File: config.mk
export PLATFORM = asap7
export DESIGN_NAME = myrsp_packetizer_mb
export DESIGN_NICKNAME = d
export VERILOG_FILES = /design/src/rtl/myrsp_packetizer_mb.sv
export SDC_FILE = /design/constraint.sdc
export NUM_CORES = 1
export LEC_CHECK = 0
export BUFFER_PORTS_ARGS = -buffer_cell BUFx4_ASAP7_75t_R
export CAP_MARGIN = 20
export CORE_AREA = 1 1 21.4 21.6
export CORNER = WC
export CTS_CLUSTER_DIAMETER = 15
export DETAILED_ROUTE_END_ITERATION = 8
export DIE_AREA = 0 0 22.4 22.6
export HOLD_SLACK_MARGIN = 5.0
export PLACE_DENSITY_LB_ADDON = 0.05
export SYNTH_ARGS = -nofsm -noshare
export SYNTH_HDL_FRONTEND = slang
export SYNTH_SLANG_ARGS = --single-unit
File: constraint.sdc
# times in ps, capacitances in fF
create_clock -name clk -period 1202 [get_ports clk]
set_input_delay 60.1 -clock clk [delete_from_list [all_inputs] [get_ports clk]]
set_output_delay 60.1 -clock clk [all_outputs]
set_load 2 [all_outputs]
File: src/rtl/myrsp_packetizer_mb.sv
// myRSP packetizer, multi-byte input: serialises pixel beats into byte packets
// framed as {6-byte header, payload, 1-byte flags trailer}, then presents a
// length descriptor for the UDP encapsulation stage.
module myrsp_packetizer_mb #(
  parameter int unsigned PIX_BYTES   = 2,
  parameter int unsigned MAX_PAYLOAD = 1400
) (
  input  logic                   clk,
  input  logic                   rst,
  input  logic [8*PIX_BYTES-1:0] s_axis_tdata,
  input  logic                   s_axis_tvalid,
  output logic                   s_axis_tready,
  input  logic                   s_axis_tlast,
  input  logic                   s_axis_tuser,
  output logic [7:0]             m_axis_tdata,
  output logic                   m_axis_tvalid,
  input  logic                   m_axis_tready,
  output logic                   m_axis_tlast,
  output logic                   m_axis_tuser,
  output logic                   m_axis_hdr_valid,
  input  logic                   m_axis_hdr_ready,
  output logic [15:0]            m_axis_hdr_length
);

  localparam int unsigned BEAT_W    = 8 * PIX_BYTES;
  localparam int unsigned LANE_W    = (PIX_BYTES > 1) ? $clog2(PIX_BYTES) : 1;
  localparam int unsigned HDR_BYTES = 6;
  localparam int unsigned FRAME_OVH = 7;

  localparam logic [LANE_W-1:0] LAST_LANE = LANE_W'(PIX_BYTES - 1);
  localparam logic [15:0]       MAX_PL    = 16'(MAX_PAYLOAD);
  localparam logic [2:0]        HDR_LAST  = 3'(HDR_BYTES);

  typedef enum logic [2:0] {
    IDLE    = 3'd0,
    HEADER  = 3'd1,
    PAYLOAD = 3'd2,
    TRAILER = 3'd3,
    LEN     = 3'd4
  } state_t;

  state_t state;

  logic [15:0]       scene;
  logic [15:0]       row;
  logic [15:0]       col;
  logic [15:0]       payload_cnt;
  logic [39:0]       hdr_sr;
  logic [2:0]        hdr_cnt;
  logic              sos;
  logic              flag_eol;
  logic              flag_eos;
  logic [BEAT_W-1:0] hold_data;
  logic              hold_full;
  logic              hold_last;
  logic              hold_user;
  logic [LANE_W-1:0] lane;
  logic              out_free;

  // Output byte register can take a new byte when empty or being consumed
  assign out_free = !m_axis_tvalid || m_axis_tready;

  // Packet framing FSM with registered stream, descriptor and counter state
  always_ff @(posedge clk) begin
    if (rst) begin
      state             <= IDLE;
      scene             <= '0;
      row               <= '0;
      col               <= '0;
      payload_cnt       <= '0;
      hdr_sr            <= '0;
      hdr_cnt           <= '0;
      sos               <= 1'b0;
      flag_eol          <= 1'b0;
      flag_eos          <= 1'b0;
      hold_data         <= '0;
      hold_full         <= 1'b0;
      hold_last         <= 1'b0;
      hold_user         <= 1'b0;
      lane              <= '0;
      s_axis_tready     <= 1'b0;
      m_axis_tdata      <= '0;
      m_axis_tvalid     <= 1'b0;
      m_axis_tlast      <= 1'b0;
      m_axis_tuser      <= 1'b0;
      m_axis_hdr_valid  <= 1'b0;
      m_axis_hdr_length <= '0;
    end else begin
      case (state)
        // A pending beat opens a packet: latch header fields, emit byte 0
        IDLE: begin
          if (s_axis_tvalid) begin
            sos           <= (row == 16'd0) && (col == 16'd0);
            hdr_sr        <= {col, row, scene[15:8]};
            hdr_cnt       <= 3'd1;
            m_axis_tdata  <= scene[7:0];
            m_axis_tvalid <= 1'b1;
            m_axis_tlast  <= 1'b0;
            m_axis_tuser  <= (row == 16'd0) && (col == 16'd0);
            state         <= HEADER;
          end
        end

        // Shift out the remaining header bytes, one per handshake
        HEADER: begin
          if (m_axis_tready) begin
            m_axis_tuser <= 1'b0;
            if (hdr_cnt == HDR_LAST) begin
              m_axis_tvalid <= 1'b0;
              s_axis_tready <= 1'b1;
              state         <= PAYLOAD;
            end else begin
              m_axis_tdata <= hdr_sr[7:0];
              hdr_sr       <= hdr_sr >> 8;
              hdr_cnt      <= hdr_cnt + 3'd1;
            end
          end
        end

        // Fill the holding register and drain it lane 0 first
        PAYLOAD: begin
          if (s_axis_tvalid && s_axis_tready) begin
            hold_data     <= s_axis_tdata;
            hold_full     <= 1'b1;
            hold_last     <= s_axis_tlast;
            hold_user     <= s_axis_tuser;
            lane          <= '0;
            s_axis_tready <= 1'b0;
          end
          if (out_free) begin
            if (hold_full) begin
              m_axis_tdata  <= 8'(hold_data >> {lane, 3'b000});
              m_axis_tvalid <= 1'b1;
              payload_cnt   <= payload_cnt + 16'd1;
              if (lane == LAST_LANE) begin
                hold_full <= 1'b0;
                lane      <= '0;
                if (hold_last || hold_user || (payload_cnt + 16'd1 == MAX_PL)) begin
                  flag_eol <= hold_last || hold_user;
                  flag_eos <= hold_user;
                  state    <= TRAILER;
                end else begin
                  s_axis_tready <= 1'b1;
                end
              end else begin
                lane <= lane + LANE_W'(1);
              end
            end else begin
              m_axis_tvalid <= 1'b0;
            end
          end
        end

        // Emit the flags byte; its handshake closes the packet and moves counters
        TRAILER: begin
          if (m_axis_tvalid && m_axis_tlast) begin
            if (m_axis_tready) begin
              m_axis_tvalid     <= 1'b0;
              m_axis_tlast      <= 1'b0;
              m_axis_hdr_valid  <= 1'b1;
              m_axis_hdr_length <= payload_cnt + 16'(FRAME_OVH);
              state             <= LEN;
              if (flag_eos) begin
                scene <= scene + 16'd1;
                row   <= '0;
                col   <= '0;
              end else if (flag_eol) begin
                row <= row + 16'd1;
                col <= '0;
              end else begin
                col <= col + payload_cnt;
              end
            end
          end else if (out_free) begin
            m_axis_tdata  <= {5'b00000, sos, flag_eos, flag_eol};
            m_axis_tvalid <= 1'b1;
            m_axis_tlast  <= 1'b1;
          end
        end

        // Hold the length descriptor until the UDP stage takes it
        LEN: begin
          if (m_axis_hdr_ready) begin
            m_axis_hdr_valid <= 1'b0;
            payload_cnt      <= '0;
            state            <= IDLE;
          end
        end

        default: state <= IDLE;
      endcase
    end
  end

endmodule

==> impl_results.md, run 1 <==
- Drc violations: 0
- Post-Layout Cell Count: 1193
- Rel. slew slack: 0.185
- Final Util: 0.341
- Starting Density: 0.323
- Area grow syn2layout: 5.85%
- Synth Cell Area: between 100 and 150 um2
- CP max FO: 17
- Crit path max-delay family: simple AND/OR/NAND/NOR gates
- Post-CTS setup buffer count: 0
- Final setup viols: 0
- Multi-input gate area: ~75 um2
- Max Clock Freq: 1260 MHz
- CTS clk-pin slew, worst paths: 24 ps
- Filler instances: approximately 2000
- CTS tree: done
- Final instance area: 143 um2
- GRT Residual Overflow: 0
- Final nets: about 1100
- Final Max Slew Viols: 0
- VDD IR max: roughly 1.1 mV
- Minimum clock period after layout: slightly below 800 ps
- Pwr dens: around 2700 nW/um2
- WP buf/inv: 1
- Initial DRC count: 217
- Die X: between 20 and 25 um
- Worst path arrival time: roughly 900 ps
- Die Y: around 23 um
- Most instantiated cells after synthesis: 162 x DFFHQNx1, 116 x BUFx2, 79 x INVx1, 77 x OA211x2, 73 x NAND2x1
- Final hold violation count: 0
- Crit Path Class: reg -> reg
- Post-Route WL: between 3000 and 4000 um
- Routed Antenna Nets: 0
- # resized after CTS: 0
- Die ar.: between 500 and 600 um2
- HP Class: in -> reg
- #FFs+latches synth: between 150 and 200
- Slowest CP cell: DFFHQNx1
- Worst setup SP type: flip-flop
- Post-route clock period utilization: 0.658
- Status: finished, final reports clean
- Pre-antenna DRT Iters: 4
- Pleak: 1920 nW
- Gpl congestion: roughly 0.54
- RSZ-0062 raised after global routing: no
- Req. time, crit path: between 1000 and 1500 ps
- Placed Cells: 1142
- Max incr delay on CP: roughly 160 ps
- Number of buffers created by CTS: 17
- Synth Flop Type: DFFHQNx1
- Sequential share of the synthesized area: 0.351
- Overall power: 0.380 mW
- Worst setup EP type: flip-flop
- Register area: around 47 um2
- Warnings from Yosys: 1
- Skew-Pair Late Insertion Delay: about 130 ps
- Max_cap viols: 0
- Area leader, netlist: DFFHQNx1
- Syn_area_per_cell: between 0.1 and 0.15 um2
- Share of cells above drive strength 1: 0.388
- Vias in the first global route: ~8400
- Share of the synthesized area in the top cell type: 0.351
- Number of distinct library cells after synthesis: 36
- Worst Skew: 7.47 ps
- Core Area: ~420 um2
- CTS H-tree depth: 4
- Via Count: ~9000
- Async SR Flop Fraction: 0
- Top-count cell post-synth: DFFHQNx1
- Site Rows: 76
- Clk sink count: ~160
- Mapped Nets: roughly 1100
- Global-route wire length before repair: 4830 um
- Overall Global Routing Usage: 0.0772
- Measured slew at the worst slew-check pin: 261 ps
- Cell Area, Placed: about 140 um2
- Post-CTS Hold Fix Bufs: 22
- Post-detail-place hpwl: 2230 um
- Fin worst setup slack: roughly 410 ps
- Worst slack, placed: between 400 and 500 ps
- CTS Buffer Depth: 2
- IO Pins: 52
- IO buf count: 51
- Cells after synthesis: about 1000
- CP Cell Sequence: INVx1, OR5x1, OR5x1, OR4x1, OR3x1, OR4x1, XOR2x2, AND2x2
- Hold_ws: approximately 17 ps
- TNS Setup: 0 ps
- Largest net degree at the start of global routing: 50
- Vias per cell: 7.64
- Clk root buf: BUFx4
- DR WL/cell: 2.69 um
- ANT cells: 0
- Synth top area cells: DFFHQNx1 35%, OA211x2 6.7%, BUFx2 6.3%
-- tightest hold or removal path, stage by stage --
cell,delay (ps)
BUFx2,23
BUFx4,37
OA211x2,47
-- layout make-up --
cell class | instances | share of cell area
tap | 152 | 0.0311
inverter | 80 | 0.0249
clock buffer | 25 | 0.0298
timing repair buffer | 83 | 0.0533
multi-input combinational | 687 | 0.528
clock inverter | 4 | 0.00204
sequential | 162 | 0.331
-- final timing paths --
path | cells past startpoint | slack, ps | from | to
setup / recovery | 8 | 411 | state[2] | scene[15]
hold / removal | 3 | 17 | s_axis_tdata[15] | hold_data[15]
setup reg to reg | 8 | 411 | state[2] | scene[15]
hold reg to reg | 1 | 85 | hdr_sr[17] | hdr_sr[17]
-- metal layers --
metal  track usage  vias up  wire length [um]
M7               0        -                 0
M4          0.0219       68               139
M5          0.0168        0                62
M1               -     3592                 -
M2           0.183     5175              1440
M6               0        0                 0
M3           0.154      275              1570
-- flip-flops by register name (all words and copies together) (netlist names), 3 cells and up --
name,cells
state,3
hdr_cnt,3
payload_cnt,16
m_axis_hdr_length,16
row,16
scene,16
hdr_sr,40
col,16
hold_data,16
m_axis_tdata,8
-- cell usage in the layout (no fill, tap or decap), drive strengths merged --
master,n
DFFHQN,162
BUF,108
INV,84
OA211,77
NAND2,73
AND2,58
OR2,57
OR3,48
AO21,41
AND3,40
AOI211,39
OA21,33
NOR2,28
OAI22,24
XNOR2,22
OAI21,22
XOR2,22
OR4,21
AND4,16
MAJ,11
AOI21,10
OR5,9
AO32,6
AO22,6
AO221,6
AND5,5
OA22,4
OA31,2
OA221,2
NAND3,1
OA222,1
NOR3,1
AO31,1
FA,1
-- logic make-up after synthesis --
family                   count (synthesis)  share of synthesized area
buffers and inverters                  199                     0.0909
AO/OA/AOI/OAI                          274                      0.254
flip-flops                             162                      0.351
XOR/XNOR                                44                     0.0524
AND/OR/NAND/NOR                        357                      0.240
adder cells (fa/ha/maj)                 12                     0.0122
-- power breakdown --
part	total [mW]	internal, mW	switching [mW]
Sequential	0.163	0.151	0.0121
Combinational	0.113	0.0502	0.0613
Clock	0.103	0.0563	0.0469
(Power assumes the default switching activity.)
==> run 2: changes to the inputs <==
--- a/config.mk
+++ b/config.mk
@@ -5,13 +5,14 @@
 export SDC_FILE = /design/constraint.sdc
 export NUM_CORES = 1
 export LEC_CHECK = 0
+export ABC_AREA = 1
 export BUFFER_PORTS_ARGS = -buffer_cell BUFx4_ASAP7_75t_R
 export CAP_MARGIN = 20
-export CORE_AREA = 1 1 21.4 21.6
+export CORE_AREA = 1 1 21.7 21.9
 export CORNER = WC
 export CTS_CLUSTER_DIAMETER = 15
 export DETAILED_ROUTE_END_ITERATION = 8
-export DIE_AREA = 0 0 22.4 22.6
+export DIE_AREA = 0 0 22.7 22.9
 export HOLD_SLACK_MARGIN = 5.0
 export PLACE_DENSITY_LB_ADDON = 0.05
 export SYNTH_ARGS = -nofsm -noshare
==> constraint.sdc (replaced) <==
# times in ps, capacitances in fF
create_clock -name clk -period 670 [get_ports clk]
set_input_delay 33.5 -clock clk [delete_from_list [all_inputs] [get_ports clk]]
set_output_delay 33.5 -clock clk [all_outputs]
set_load 2 [all_outputs]
==> run 2 against run 1 <==
Against the previous run: global-route usage rose by 0.12 points; largest power group unchanged; first-iteration DRC count rose by 5.1%; flip-flop and latch count did not move; largest cell class unchanged; non-clock buffer count rose by 40; total power rose by 89%.
==> impl_results.md, run 2 <==
- Internal power: 0.503 mW (+95%)
- Minimum clock period after layout: 588 ps (-204 ps)
- Mapped Nets: 1232 (+15%)
- Largest register by flop count: hdr_sr
- Switching power: 0.211 mW (+76%)
- Clock power frac: 0.322 (+0.050)
- IO Pins: 52 (unchanged)
- HP Class: in -> reg
- Commonest cells after routing, fill and taps aside: 180 x INVx1, 162 x DFFHQNx1, 130 x NOR2x1, 128 x OA21x2, 111 x AO21x1
- Clk sink count: 162 (unchanged)
- Synth top area cells: DFFHQNx1 34%, OA21x2 9.3%, NOR2x1 8.1%
- Number of distinct library cells after synthesis: 38 (+5.6%)
- CTS tree: done
- Number of buffers created by CTS: 17 (unchanged)
- Worst path arrival time: 701 ps (-198 ps)
- Synth Cell Area: 140 um2 (+3.9%)
- Max Clock Freq: 1700 MHz (+35%)
- Req. time, crit path: 783 ps (-527 ps)
- Async SR Flop Fraction: 0 (unchanged)
- Status: finished, final reports clean
- Area grow syn2layout: 11.5%
- Site Rows: 77 (+1.3%)
- Final instance area: 156 um2 (+9.4%)
- Clk root buf: BUFx4
- Worst Skew: 8.41 ps (+0.935 ps)
- Commonest non-fill, non-tap cell in the layout: INVx1
- IO buf count: 51 (unchanged)
- Vias per cell: 6.74 (-12%)
- GRT Residual Overflow: 0 (unchanged)
- Drc violations: 0 (unchanged)
- Cells after synthesis: 1208 (+15%)
- Syn_area_per_cell: 0.116 um2 (-9.9%)
- Vias in the first global route: 9120 (+9.2%)
- Largest net degree at the start of global routing: 54 (+8.0%)
- Sequential share of power: 0.414 (-0.017)
- Die Y: 22.9 um (+1.3%)
- Area leader, netlist: DFFHQNx1
- Pleak: 2220 nW (+16%)
- #FFs+latches synth: 162 (unchanged)
- Final nets: 1306 (+24%)
- Final Max Slew Viols: 0 (unchanged)
- Max incr delay on CP: 102 ps (-57 ps)
- Measured slew at the worst slew-check pin: 195 ps (-65.8 ps)
- Gpl congestion: 0.541 (+0.91%)
- Overall Global Routing Usage: 0.0785 (+0.00123)
- Crit path max-delay family: simple AND/OR/NAND/NOR gates
- Routed Antenna Nets: 0 (unchanged)
- Combinational power share: 0.264 (-0.033)
- Share of the synthesized area in the top cell type: 0.337 (-0.0131)
- Final Util: 0.364 (+0.0225)
- Warnings from Yosys: 1 (unchanged)
- Share of cells above drive strength 1: 0.339 (-0.0491)
- Global-route wire length before repair: 5020 um (+3.8%)
- CTS H-tree depth: 4 (unchanged)
- # resized after CTS: 0 (unchanged)
- Sequential share of the synthesized area: 0.337 (-0.0131)
- DR WL/cell: 2.25 um (-16%)
- Rel. slew slack: 0.390 (+0.206)
- Die ar.: 520 um2 (+2.7%)
- Overall power: 0.716 mW (+89%)
- Crit Path Class: reg -> reg
- Via Count: 9760 (+7.1%)
- Filler instances: 2169 (+8.0%)
- Final hold violation count: 0 (unchanged)
- CP Cell Sequence: INVx1, NOR2x1, NAND2x2, NOR2x1, AOI21x1, AND2x4, BUFx2, OA21x2, OA21x2
- CTS clk-pin slew, worst paths: 26 ps (+2 ps)
- Slowest CP cell: DFFHQNx1
- Max_cap viols: 0 (unchanged)
- Post-route clock period utilization: 0.877 (+0.219)
- Pwr dens: 4590 nW/um2 (+72%)
- TNS Setup: 0 ps (unchanged)
- Core Area: 429 um2 (+2.7%)
- Post-detail-place hpwl: 2380 um (+6.7%)
- Die X: 22.7 um (+1.3%)
- Most instantiated cells after synthesis: 181 x INVx1, 162 x DFFHQNx1, 130 x NOR2x1, 128 x OA21x2, 111 x AO21x1
- Synth Flop Type: DFFHQNx1
- CTS Buffer Depth: 2 (unchanged)
- Final setup viols: 0 (unchanged)
- Top-count cell post-synth: INVx1
- ANT cells: 0 (unchanged)
- Largest register FFs: 40 (unchanged)
- R2R Setup Slk: 82 ps (-328 ps)
- CP max FO: 27 (+10)
- WP buf/inv: 2 (+1)
- Worst setup EP type: flip-flop
- Worst setup SP type: flip-flop
- Cell Area, Placed: 146 um2 (+7.1%)
- Skew-Pair Late Insertion Delay: 136 ps (+7 ps)
- Initial DRC count: 228 (+5.1%)
- RSZ-0062 raised after global routing: no
- Switch share: 0.295 (-0.0220)
- Pre-antenna DRT Iters: 4 (unchanged)
- Post-Route WL: 3260 um (+1.6%)
- Starting Density: 0.326 (+0.00385)
- VDD IR max: 1.90 mV (+81%)
- Hold_ws: 21.9 ps (+4.43 ps)
run 2: kinds of logic after synthesis:
kind of cell               count (synthesis)  share of synthesized area
buffers and inverters                    256                     0.0961
and+or+nand+nor                          405                      0.268
AOI/OAI and AO/OA                        354                      0.264
xor gates and xnor gates                  27                     0.0309
adders and majority gates                  4                    0.00427
DFF                                      162                      0.337
run 2: power groups by stage:
stage          clock network, mW  registers, mW  logic, mW
3_5_place_dp                   0          0.306      0.186
4_1_cts                    0.237          0.297      0.191
6_report                   0.231          0.297      0.189
2_1_floorplan                  0          0.302      0.159
3_3_place_gp                   0          0.306      0.186
5_1_grt                    0.246          0.298      0.201
run 2: worst reg2reg max path: stages, from the launching register on:
cell and delay (ps):
DFFHQNx1 102, INVx1 45, NOR2x1 50, NAND2x2 50, NOR2x1 37, AOI21x1 31, AND2x4 64, BUFx2 98
OA21x2 60, OA21x2 31
run 2: worst paths after layout:
kind                        start            to  depth (start not counted)
setup / recovery         state[2]    hdr_sr[27]                          9
setup reg to reg         state[2]    hdr_sr[27]                          9
hold / removal    s_axis_tdata[1]  hold_data[1]                          5
hold reg to reg          scene[1]      scene[1]                          1
run 2: final cells by class:
cell class	instances	area, um2	area share
Clock buffer	25	5.39	0.0346
Multi-Input combinational cell	790	79.3	0.508
Timing Repair Buffer	123	10.6	0.0682
Tap cell	154	4.49	0.0288
Clock inverter	7	0.627	0.00402
Sequential cell	162	47.2	0.303
Inverter	188	8.40	0.0538
run 2: what timing repair did:
item	4_1_cts	5_1_grt
setup buffers	0	0
endpoints found under the hold margin	41	7
hold buffers	48	5
run 2: per-layer routing:
layer / wire length (um) / vias to the layer above / track usage / share of wire
M1: - / 4067 / - / -
M2: 1440 / 5395 / 0.180 / 0.44
M3: 1640 / 235 / 0.159 / 0.50
M4: 120 / 63 / 0.0214 / 0.037
M5: 63 / 0 / 0.0203 / 0.019
M6: 0 / 0 / 0 / 0
M7: 0 / - / 0 / 0
run 2: per-stage QoR:
step | setup slack [ps] | cells
global route | 49.2 | 1449
CTS | 83.1 | 1444
finish | 82.2 | 1449
detailed placement | 83.7 | 1364
floorplan | 184 | 1208
global placement | 90.8 | 1364
==> run 3: changes to the inputs <==
--- a/config.mk
+++ b/config.mk
@@ -6,7 +6,7 @@
 export NUM_CORES = 1
 export LEC_CHECK = 0
 export ABC_AREA = 1
-export BUFFER_PORTS_ARGS = -buffer_cell BUFx4_ASAP7_75t_R
+export BUFFER_PORTS_ARGS = -buffer_cell BUFx2_ASAP7_75t_R
 export CAP_MARGIN = 20
 export CORE_AREA = 1 1 21.7 21.9
 export CORNER = WC
==> constraint.sdc (replaced) <==
# times in ps, capacitances in fF
create_clock -name clk -period 670 [get_ports clk]
set_input_delay 33.5 -clock clk [delete_from_list [all_inputs] [get_ports clk]]
set_output_delay 33.5 -clock clk [all_outputs]
set_load 1 [all_outputs]
==> run 3 against run 2 <==
Against the previous run: wire length up 0.12%; combinational power is 3% lower; via count is 0.58% higher; cell area decreased by 0.49%.
==> impl_results.md, run 3 (same netlist as run 2, synthesis figures left out) <==
- Worst path arrival time: 715 ps (+14 ps)
- Req. time, crit path: 797 ps (+14 ps)
- IO buf count: 51 (unchanged)
- GRT Residual Overflow: 0 (unchanged)
- Max_cap viols: 0 (unchanged)
- Site Rows: 77 (unchanged)
- Final hold violation count: 0 (unchanged)
- R2R Setup Slk: 82 ps (about the same)
- TNS Setup: 0 ps (unchanged)
- Post-route clock period utilization: 0.878 (about the same)
- CTS clk-pin slew, worst paths: 26 ps (about the same)
- Number of buffers created by CTS: 17 (unchanged)
- CTS H-tree depth: 4 (unchanged)
- End of the worst hold path: state[2]
- HP Class: in -> reg
- ANT cells: 0 (unchanged)
- Post-CTS setup buffer count: 0 (unchanged)
- Global-route wire length before repair: 4990 um (-0.50%)
- CTS tree: done
- Die Y: 22.9 um (unchanged)
- Hold Path Origin: m_axis_hdr_ready
- Drc violations: 0 (unchanged)
- Clk root buf: BUFx4
- Pre-antenna DRT Iters: 3 (-1)
- Final nets: 1320 (+1.1%)
- Post-Layout Cell Count: 1463 (+0.97%)
- Die ar.: 520 um2 (unchanged)
- Largest register FFs: 40 (unchanged)
- Minimum clock period after layout: 588 ps (+0.326 ps)
- Clk sink count: 162 (unchanged)
- Gpl congestion: 0.537 (-0.89%)
- Worst Skew: 14.2 ps (+5.79 ps)
- DR WL/cell: 2.23 um (-0.84%)
- Skew-Pair Late Insertion Delay: 139 ps (+3 ps)
- Crit Path Class: reg -> reg
- Core Area: 429 um2 (unchanged)
- Worst reg2reg path endpoint: hold_data[14]
- Final setup viols: 0 (unchanged)
- Final Max Slew Viols: 0 (unchanged)
- # resized after CTS: 0 (unchanged)
- Commonest non-fill, non-tap cell in the layout: INVx1
- Worst setup SP type: flip-flop
- Clock power frac: 0.310 (-0.012)
- Sequential share of power: 0.427 (+0.013)
- Worst setup EP type: flip-flop
- Overall Global Routing Usage: 0.0783 (-0.000125)
- Placed Cells: 1365 (+0.073%)
- Worst flop-to-flop path startpoint: state[1]
- Routed Antenna Nets: 0 (unchanged)
- Largest net degree at the start of global routing: 62 (+15%)
- IO Pins: 52 (unchanged)
- Max Clock Freq: 1700 MHz (about the same)
- Commonest cells after routing, fill and taps aside: 180 x INVx1, 162 x DFFHQNx1, 131 x BUFx2, 130 x NOR2x1, 128 x OA21x2
- Post-Route WL: 3270 um (+0.12%)
- Wire length on M3: 1660 um (+1.0%)
- VDD IR max: 1.90 mV (-0.40%)
- Via Count: 9817 (+0.58%)
- CP max FO: 28 (+3.7%)
- Switch share: 0.300 (+0.00488)
- Initial DRC count: 200 (-12%)
- Rel. slew slack: 0.217 (-0.173)
- Filler instances: 2142 (-1.2%)
- Largest register by flop count: hdr_sr
- Overall power: 0.695 mW (-2.9%)
- Post-detail-place hpwl: 2390 um (+0.75%)
- Wl on M2: 1420 um (-0.98%)
- Area grow syn2layout: 11.0%
- Vias in the first global route: 9147 (+0.30%)
- Switching power: 0.208 mW (-1.3%)
- Worst Reg-to-Reg Cells: 9 (unchanged)
- Combinational power share: 0.264 (about the same)
- CTS Buffer Depth: 2 (unchanged)
- Pwr dens: 4480 nW/um2 (-2.5%)
- Vias per cell: 6.71 (-0.38%)
- Status: finished, final reports clean
- WL M4: 131 um (+9.2%)
- Hold Path Cell Cnt: 6 (+1)
- Starting Density: 0.326 (unchanged)
- RSZ-0062 raised after global routing: no
- Die X: 22.7 um (unchanged)
- Pleak: 2180 nW (-2.0%)
- Share of cells above drive strength 1: 0.346 (+0.00707)
- Internal power: 0.485 mW (-3.6%)
- Measured slew at the worst slew-check pin: 251 ps (+55.5 ps)
[run 3: cell types whose count changed in the layout (fill, tap and decap cells not counted)]
cell,change
INVx5,+1
BUFx4,-51
BUFx3,+3
BUFx24,-2
BUFx4f,+2
BUFx10,+1
INVx3,-1
INVx6,-1
BUFx5,-2
BUFx2,+63
CKINVDCx6p67,+1
[run 3: worst max-delay path by stage]
| stage | slack (ps) | startpoint | end |
|---|---|---|---|
| after global routing | 56 | state[1] | hold_data[14] |
| after detailed placement | 106 | state[2] | hdr_sr[2] |
| after global placement | 113 | state[2] | hdr_sr[3] |
| final | 82 | state[1] | hold_data[14] |
| after floorplan | 184 | payload_cnt[1] | flag_eos |
| after CTS | 91 | state[1] | hold_data[14] |
[run 3: power groups by stage]
stage / clock [mW] / sequential, mW / combinational [mW]
finish: 0.215 / 0.297 / 0.183
global route: 0.229 / 0.298 / 0.195
CTS: 0.221 / 0.297 / 0.186
detailed placement: 0 / 0.305 / 0.179
global placement: 0 / 0.305 / 0.179
floorplan: 0 / 0.302 / 0.157
[run 3: per-stage QoR]
step	hold WS, ps	area (um2)	setup slack, ps	utilization
after floorplan	64.0	140	184	-
after CTS	8.90	155	90.6	0.362
after global placement	84.6	145	113	0.338
final	21.0	155	81.8	0.362
after global routing	6.28	155	55.8	0.362
after detailed placement	84.7	145	106	0.338
[run 3: critical path: stages, from the launching register on]
cell and delay, ps:
DFFHQNx1 132, INVx1 43, AND3x1 65, BUFx2 69, AND3x1 55, BUFx3 77
NOR2x1 33, AO21x1 37, BUFx2 29, AND2x2 28
[run 3: timing repair]
item | in CTS | in global routing
setup endpoints to repair | 0 | 0
hold endpoints to repair | 36 | 3
hold buffers | 63 | 3
[run 3: metal layers]
| metal | vias up | track usage | share of wire |
|---|---|---|---|
| M7 | - | 0 | 0 |
| M6 | 0 | 0 | 0 |
| M5 | 0 | 0.0180 | 0.017 |
| M4 | 59 | 0.0229 | 0.040 |
| M3 | 224 | 0.162 | 0.51 |
| M2 | 5439 | 0.177 | 0.44 |
| M1 | 4095 | - | - |
[run 3: area by class of cell]
type	count	area, um2	share of cell area
Multi-Input combinational cell	790	79.3	0.511
Sequential cell	162	47.2	0.304
Timing Repair Buffer	137	10.1	0.0652
Inverter	188	8.40	0.0541
Clock buffer	25	4.88	0.0314
Tap cell	154	4.49	0.0289
Clock inverter	7	0.889	0.00573
